**config.mk**
```make
export PLATFORM = asap7
export DESIGN_NAME = qqspi_arbiter
export DESIGN_NICKNAME = d
export VERILOG_FILES = /design/src/rtl/qqspi_arbiter.sv
export SDC_FILE = /design/constraint.sdc
export NUM_CORES = 1
export LEC_CHECK = 0
export BUFFER_PORTS_ARGS = -buffer_cell BUFx3_ASAP7_75t_R
export CAP_MARGIN = 40
export CORE_MARGIN = 1
export CORE_UTILIZATION = 33
export CORNER = BC
export CTS_BUF_LIST = BUFx4_ASAP7_75t_R
export CTS_CLUSTER_SIZE = 25
export DETAILED_ROUTE_END_ITERATION = 10
export GPL_TIMING_DRIVEN = 1
export HOLD_SLACK_MARGIN = 2.0
export PLACE_DENSITY = 0.9
export SETUP_SLACK_MARGIN = 40.0
export SLEW_MARGIN = 20
export SYNTH_ARGS = -nofsm -noshare
export SYNTH_HDL_FRONTEND = slang
export SYNTH_SLANG_ARGS = --single-unit
```
**constraint.sdc**
```tcl
# times in ps, capacitances in fF
create_clock -name clk -period 180 [get_ports clk]
set_input_delay 36 -clock clk [delete_from_list [all_inputs] [get_ports clk]]
set_output_delay 36 -clock clk [all_outputs]
set_load 5 [all_outputs]
```
**src/rtl/qqspi_arbiter.sv**
```systemverilog
// Round-robin arbiter sharing one qqspi controller between two bus requesters.
// Grant is held for a whole transaction; hung transactions are force-completed.
//
// state | meaning
// IDLE  | no owner, s_valid low, arbitration for the next grant
// BUSY0 | requester 0 owns the controller
// BUSY1 | requester 1 owns the controller
module qqspi_arbiter #(
    parameter int ADDR_WIDTH     = 23,
    parameter int TIMEOUT_CYCLES = 4096
) (
    input  logic                  clk,
    input  logic                  resetn,

    input  logic                  m0_valid,
    input  logic [ADDR_WIDTH-1:0] m0_addr,
    input  logic [31:0]           m0_wdata,
    input  logic [3:0]            m0_wstrb,
    input  logic                  m0_psram,
    output logic                  m0_ready,
    output logic [31:0]           m0_rdata,

    input  logic                  m1_valid,
    input  logic [ADDR_WIDTH-1:0] m1_addr,
    input  logic [31:0]           m1_wdata,
    input  logic [3:0]            m1_wstrb,
    input  logic                  m1_psram,
    output logic                  m1_ready,
    output logic [31:0]           m1_rdata,

    output logic                  s_valid,
    output logic [ADDR_WIDTH-1:0] s_addr,
    output logic [31:0]           s_wdata,
    output logic [3:0]            s_wstrb,
    output logic                  s_psram,
    input  logic                  s_ready,
    input  logic [31:0]           s_rdata,

    output logic [1:0]            grant,
    output logic                  timeout_err
);

    localparam int CNT_W = (TIMEOUT_CYCLES > 2) ? $clog2(TIMEOUT_CYCLES) : 1;
    localparam logic [CNT_W-1:0] TMR_LOAD = CNT_W'(TIMEOUT_CYCLES - 1);

    typedef enum logic [1:0] {
        IDLE  = 2'd0,
        BUSY0 = 2'd1,
        BUSY1 = 2'd2
    } state_t;

    state_t           state;
    state_t           state_next;
    logic             last;
    logic             last_next;
    logic [CNT_W-1:0] tmr;
    logic             busy;
    logic             cur_valid;
    logic             done_ok;
    logic             done_tmo;
    logic             abort;

    always_ff @(posedge clk or negedge resetn) begin
        if (!resetn) begin
            state       <= IDLE;
            last        <= 1'b1;
            tmr         <= '0;
            grant       <= 2'b00;
            timeout_err <= 1'b0;
        end else begin
            state <= state_next;
            last  <= last_next;
            grant <= {state_next == BUSY1, state_next == BUSY0};
            if (done_tmo) begin
                timeout_err <= 1'b1;
            end
            // Down-counter: loaded on grant, terminal count marks the last allowed cycle.
            if (!busy && state_next != IDLE) begin
                tmr <= TMR_LOAD;
            end else if (busy && tmr != '0) begin
                tmr <= tmr - 1'b1;
            end
        end
    end

    always_comb begin
        busy      = (state != IDLE);
        cur_valid = 1'b0;
        if (state == BUSY0) begin
            cur_valid = m0_valid;
        end else if (state == BUSY1) begin
            cur_valid = m1_valid;
        end
        // s_ready beats a coincident timeout; a dropped request aborts quietly.
        done_ok  = busy && s_ready;
        abort    = busy && !s_ready && !cur_valid;
        done_tmo = busy && !s_ready && cur_valid && (tmr == '0);
    end

    always_comb begin
        state_next = state;
        last_next  = last;
        case (state)
            IDLE: begin
                if (m0_valid && m1_valid) begin
                    state_next = last ? BUSY0 : BUSY1;
                end else if (m0_valid) begin
                    state_next = BUSY0;
                end else if (m1_valid) begin
                    state_next = BUSY1;
                end
            end
            BUSY0, BUSY1: begin
                if (done_ok || done_tmo) begin
                    state_next = IDLE;
                    last_next  = (state == BUSY1);
                end else if (abort) begin
                    state_next = IDLE;
                end
            end
            default: begin
                state_next = IDLE;
            end
        endcase
    end

    always_comb begin
        s_valid  = 1'b0;
        s_addr   = '0;
        s_wdata  = 32'h0;
        s_wstrb  = 4'h0;
        s_psram  = 1'b0;
        m0_ready = 1'b0;
        m0_rdata = 32'h0;
        m1_ready = 1'b0;
        m1_rdata = 32'h0;
        if (state == BUSY0) begin
            s_valid  = m0_valid && !done_tmo;
            s_addr   = m0_addr;
            s_wdata  = m0_wdata;
            s_wstrb  = m0_wstrb;
            s_psram  = m0_psram;
            m0_ready = done_ok || done_tmo;
            m0_rdata = done_ok ? s_rdata : 32'h0;
        end else if (state == BUSY1) begin
            s_valid  = m1_valid && !done_tmo;
            s_addr   = m1_addr;
            s_wdata  = m1_wdata;
            s_wstrb  = m1_wstrb;
            s_psram  = m1_psram;
            m1_ready = done_ok || done_tmo;
            m1_rdata = done_ok ? s_rdata : 32'h0;
        end
    end

endmodule
```
==> flow_summary.yaml, run 1 <==
outcome:
  status: "finished, violations left"
  violations: "setup timing"
critical_path:
  r2r_cells: 8
  arrival_ps: 195
  critPathSlowestCell: "DFFASRHQNx1"
  required_ps: 144
  crit_top_cell: "BUFx6f"
  worst_setup_path_end_kind: "output port"
  crit_type: "flip-flop to output port"
  critPathLaunchType: "flip-flop"
  critPathMaxStageDelay_ps: 45
  critical_path.cell_chain: "BUFx6f -> BUFx6f -> AND3x1 -> OA211x2 -> OA21x2 -> BUFx6f"
  critPathMaxFanout: 5
cts:
  htreeDepth: 1
  clk_latency_ps: 39
  clockRootBuffer: "BUFx4"
  clock-sinks: 16
  cts_made_buffers: 3
  cts_tree: "done"
  clk_pin_slew_ps: 16
  cts_buffer_depth: 2
finish:
  num-nets-final: 774
  post-route-util_pct: 88.57
  n_fill_cell: 270
  antennaDiodeCount: 0
  drive_above_1_share_pct: 85.88
  syn_to_final_growth_pct: 162.7
  final_area_um2: 80.00
logic_synthesis:
  synthTopCellsByCount: "AO22x1 (60), AND3x1 (37), AND2x2 (36)"
  synthArstFlopShare_pct: 100.0
  synth_largest_area_cell: "AO22x1"
  synth-xor-area-share_pct: 0
  yosys-top-cells-area: "AO22x1 (26%), DFFASRHQNx1 (20%), AND3x1 (11%), AND2x2 (10%), BUFx2 (5.7%)"
  ys.flop_type: "DFFASRHQNx1"
  synth_area_um2: 30.46
  synthAdderAreaFrac_pct: 0
  ys_types: 32
  synthCells: 258
  yosys.cell_count.top_type: "AO22x1"
  synth_seq_cells: 16
  yosysTopAreaCellShare_pct: 25.85
  synth-simple-area-share_pct: 33.37
  synth_comb_area_leader: "compound AO/OA/AOI/OAI gates"
  synth_compound_area_share_pct: 36.67
  syn_area_per_cell_um2: 0.1181
  yosys_warnings: 1
  seq_area_frac_synth_pct: 19.91
placement:
  hpwl_um: 1390
  dpl_cell_area_um2: 63.64
  dp_slack_ps: -11.16
  gp_congestion: 0.6300
  io_buffers: 286
timing:
  fin_crit_sh_pct: 128.1
  rsz0062_at_grt: "true"
  worstMarginPinSlew_ps: 55.32
  clock.fmax_mhz: 4336
  setup_viol: 142
  slew_headroom_pct: 82.71
  hold_violations: 0
  slew_viol_final: 0
  finalCriticalPeriod_ps: 230.6
  skew_ps: 2.178
  finalWorstSetupSlack_ps: -50.64
  hold-worst-slack_ps: 6.589
routing:
  wl_um: 2233
  vias: 5083
  wl_per_cell_um: 3.255
  ant_nets: 0
  firstDrtPassIters: 4
  vias_per_cell: 7.410
  drt_iter0_markers: 71
  route.detailed.drc: 0
power_and_ir_drop:
  pwr-share-comb_pct: 90.7
  power.total_mw: 2.714
  p_int_mw: 1.541
  swShare_pct: 43.22
  ir_drop_mv: 13.94
  p_sw_mw: 1.173
  power.density_mw_per_mm2: 33920
  pwr-share-clk_pct: 3.4
  p_seq_share_pct: 5.9
  leakagePower_nw: 66.82
global_route:
  grt.total_usage_pct: 17.95
  grt_pass1_vias: 4676
  grt_max_degree: 34
  grt_pass1_wl_um: 2962
  grt-ovfl-total: 0
floorplan:
  pin_count: 287
  start_util_pct: 33.72
  rows: 35
  fp.dieW_um: 11.61
  dieHeight_um: 11.61
  coreArea_um2: 90.32
  dieArea_um2: 134.7
hold_path:
  worstHoldPathType: "input pin to asynchronous set/reset pin"
run:
  drv_cap: 0
-- worst max-delay path: cells and delay by family (launching register included) --
kind	cells	cell delay (ps)
AOI/OAI and AO/OA	2	41
buffers and inverters	3	44
and+or+nand+nor	1	22
DFF	1	45
-- flip-flops by register name (all words and copies together), names as in the netlist --
register     cells
last             1
timeout_err      1
grant            1
state            1
tmr             12
-- stage by stage --
step,setup TNS (ps),std cells
2_1_floorplan,-1003,273
3_3_place_gp,-576.7,640
3_5_place_dp,-762.0,640
4_1_cts,-4552,674
5_1_grt,-5833,686
6_report,-5473,686
-- layer usage --
| metal | vias up | GRT usage [%] | routed length, µm |
|---|---|---|---|
| M1 | 1672 | - | - |
| M2 | 2630 | 31.00 | 636 |
| M3 | 628 | 35.28 | 1029 |
| M4 | 141 | 13.60 | 398 |
| M5 | 8 | 8.234 | 161 |
| M6 | 4 | 0.9376 | 8 |
| M7 | - | 0 | 0 |
-- timing repair --
item / in CTS / in global routing
hold buffers: 1 / 0
setup buffers: 19 / 6
pin swaps: 70 / 38
setup endpoints to repair: 146 / 146
hold endpoints to repair: 16 / 0
resized for setup: 313 / 40
cloned: 10 / 6
-- logic make-up (layout without fill, tap and decap cells) --
| logic type | count (synthesis) | in the layout |
|---|---|---|
| and+or+nand+nor | 109 | 112 |
| other | 1 | 16 |
| buffers and inverters | 41 | 381 |
| DFF | 16 | 16 |
| AOI/OAI and AO/OA | 91 | 91 |
-- worst paths after layout --
kind,start,end,slack (ps)
min,resetn,tmr[8]$_DFFE_PN0P_,7
min reg2reg,tmr[11]$_DFFE_PN0P_,tmr[11]$_DFFE_PN0P_,51
max reg2reg,state[0]$_DFF_PN0_,tmr[0]$_DFFE_PN0P_,-18
min in group clk,m0_valid,state[0]$_DFF_PN0_,14
max,grant[1]$_DFF_PN0_,m0_ready,-51
max in group asynchronous,resetn,last$_DFFE_PN1P_,148
-- cell type report --
| type | instances | area, µm² | area share (%) |
|---|---|---|---|
| repair buffers | 365 | 42.50 | 53.13 |
| well taps | 70 | 2.041 | 2.551 |
| tie cells | 16 | 0.6998 | 0.8748 |
| multi-input cells | 203 | 27.70 | 34.63 |
| clock buffers | 3 | 0.3062 | 0.3827 |
| clock inverters | 1 | 0.05832 | 0.07290 |
| flip-flops and latches | 16 | 6.065 | 7.582 |
| inverters | 12 | 0.6269 | 0.7837 |
-- cell usage in the layout, fill, tap and decap left out, drive strengths merged --
cell and count:
BUF 368, AO22 60, AND2 39, AND3 38, DFFASRHQN 16, TIEHI 16
AO21 14, INV 13, NAND2 9, OR3 6, OA211 5, OAI21 5
AND4 5, OA21 3, OR5 3, NOR2 3, AND5 3, OR2 2
OR4 2, NAND3 2, AO32 1, OA22 1, AOI221 1, AOI21 1
-- power groups by stage --
stage	Clock, mW	Sequential (mW)	Combinational (mW)
3_3_place_gp	0	0.165	1.70
4_1_cts	0.0885	0.157	2.28
5_1_grt	0.0964	0.160	2.50
6_report	0.0926	0.159	2.46
3_5_place_dp	0	0.165	1.71
2_1_floorplan	0	0.173	1.13
Power figures use the tool's default switching activity.
==> run 2, diff against run 1 <==
- CORE_UTILIZATION: 33 -> 39
- PLACE_DENSITY: 0.9 -> 0.95
- clock period: 180 -> 271 ps (I/O delays scaled with it)
==> flow_summary.yaml, run 2 (synthesis gave the netlist of run 1 again) <==
outcome:
  status: "completed"
finish:
  largest_register_ffs: 12
  drive_above_1_share_pct: 74.07
  final_cell_mix: "BUFx3 (249), BUFx6f (83), AND2x4 (37)"
  largest-register: "tmr"
  antennaDiodeCount: 0
  num-nets-final: 752
  syn_to_final_growth_pct: 132.2
  final_area_um2: 70.71
  final_common_cell: "BUFx3"
cts:
  cts_tree: "done"
  clk_latency_ps: 39
  htreeDepth: 1
  clock-sinks: 16
  clk_pin_slew_ps: 16
  cts_made_buffers: 3
  postCtsHoldBufs: 0
  clockRootBuffer: "BUFx4"
  cts_buffer_depth: 2
power_and_ir_drop:
  pwr-share-clk_pct: 3.8
  p_seq_share_pct: 6.9
  swShare_pct: 46.91
  pwr-share-comb_pct: 89.3
  leakagePower_nw: 56.47
  ir_drop_mv: 7.748
  power.density_mw_per_mm2: 22410
  p_sw_uw: 743.3
  p_int_uw: 841.1
global_route:
  grt.total_usage_pct: 19.64
  grt_max_degree: 29
  grt_pass1_vias: 4474
  grt-ovfl-total: 0
  grt_pass1_wl_um: 2825
critical_path:
  critical_path.cell_chain: "INVx2 -> AND3x4 -> BUFx6f -> BUFx12f -> AND2x4 -> BUFx6f"
  crit_type: "flip-flop to output port"
  critPathSlowestCell: "DFFASRHQNx1"
  arrival_ps: 205
  critPathLaunchType: "flip-flop"
  worst_setup_path_end_kind: "output port"
  critPathBufInv: 4
  rrSetupSlack_ps: 72
  required_ps: 217
  cpLargestDelayFamily: "buffers and inverters"
  critPathMaxStageDelay_ps: 55
  crit_top_cell: "BUFx6f"
  critPathMaxFanout: 7
placement:
  io_buffers: 286
  hpwl_um: 1381
  dpl_cell_area_um2: 56.72
  gp_congestion: 0.6599
routing:
  wl_m2_um: 588
  vias_per_cell: 7.913
  wl_um: 2340
  wl_m3_um: 1081
  drt_iter0_markers: 91
  route.detailed.drc: 0
  wl_m4_um: 518
  vias: 5207
  wl_per_cell_um: 3.556
  firstDrtPassIters: 4
  ant_nets: 0
timing:
  fin_crit_sh_pct: 95.66
  slew_headroom_pct: 81.62
  hold_violations: 0
  finalCriticalPeriod_ps: 259.2
  worstMarginPinSlew_ps: 58.82
  setup_viol: 0
  finalSetupTns_ps: 0
  slew_viol_final: 0
  skew_ps: 1.750
  clock.fmax_mhz: 3858
  rsz0062_at_grt: "true"
floorplan:
  rows: 32
  dieHeight_um: 10.84
  coreArea_um2: 76.05
  start_util_pct: 40.05
  pin_count: 287
  fp.dieW_um: 10.84
  dieArea_um2: 117.4
run:
  drv_cap: 0
hold_path:
  worstHoldPathType: "input pin to asynchronous set/reset pin"
[run 2: changes by cell type in the layout (fill, tap and decap cells not counted), sizes merged]
cell / previous run / this run
BUF: 368 / 345
AND2: 39 / 40
[run 2: power by group through the flow]
stage / sequential (mW) / clock (mW) / combinational, mW
after global routing: 0.109 / 0.0616 / 1.43
after floorplan: 0.113 / 0 / 0.612
final: 0.109 / 0.0605 / 1.42
after detailed placement: 0.112 / 0 / 0.982
after CTS: 0.106 / 0.0580 / 1.25
after global placement: 0.112 / 0 / 0.979
[run 2: path summary, 6_finish.rpt]
| path | from | endpoint | cells after the start |
|---|---|---|---|
| max | grant[1]$_DFF_PN0_ | m1_rdata[8] | 6 |
| max reg2reg | state[0]$_DFF_PN0_ | tmr[7]$_DFFE_PN0P_ | 6 |
| max in group asynchronous | resetn | last$_DFFE_PN1P_ | 1 |
| min in group clk | m0_valid | state[0]$_DFF_PN0_ | 2 |
| min reg2reg | tmr[11]$_DFFE_PN0P_ | tmr[11]$_DFFE_PN0P_ | 1 |
| min | resetn | tmr[6]$_DFFE_PN0P_ | 1 |
[run 2: area by class of cell]
type,count,area [µm²]
tap,64,1.866
tie,16,0.6998
sequential,16,6.065
inverter,12,0.5540
multi-input combinational,204,24.65
fill,210,5.336
timing repair buffer,342,36.51
clock inverter,1,0.05832
clock buffer,3,0.3062
[run 2: per-stage QoR]
stage	utilization, %	worst slack [ps]	hold WS, ps	instances	power [mW]
2_1_floorplan	-	44.16	28.41	273	0.7259
3_3_place_gp	74.58	34.38	38.18	605	1.090
3_5_place_dp	74.58	31.48	38.70	605	1.095
4_1_cts	89.07	20.66	15.55	648	1.415
5_1_grt	92.98	10.67	14.70	658	1.600
6_report	92.98	11.77	13.77	658	1.585
[run 2: per-layer routing]
metal / GRT usage (%) / vias to the layer above / share of wire (%)
M6: 0 / 0 / 0
M5: 7.222 / 4 / 6.5
M3: 37.63 / 877 / 46
M7: 0 / - / 0
M2: 36.31 / 2527 / 25
M4: 15.61 / 170 / 22
M1: - / 1629 / -
[run 2: timing repair]
action	in CTS	in global routing
gates resized for setup	194	60
pin swaps	37	31
endpoints found under the setup margin	127	127
gates cloned	11	5
setup buffers	28	5
hold endpoints to repair	0	0
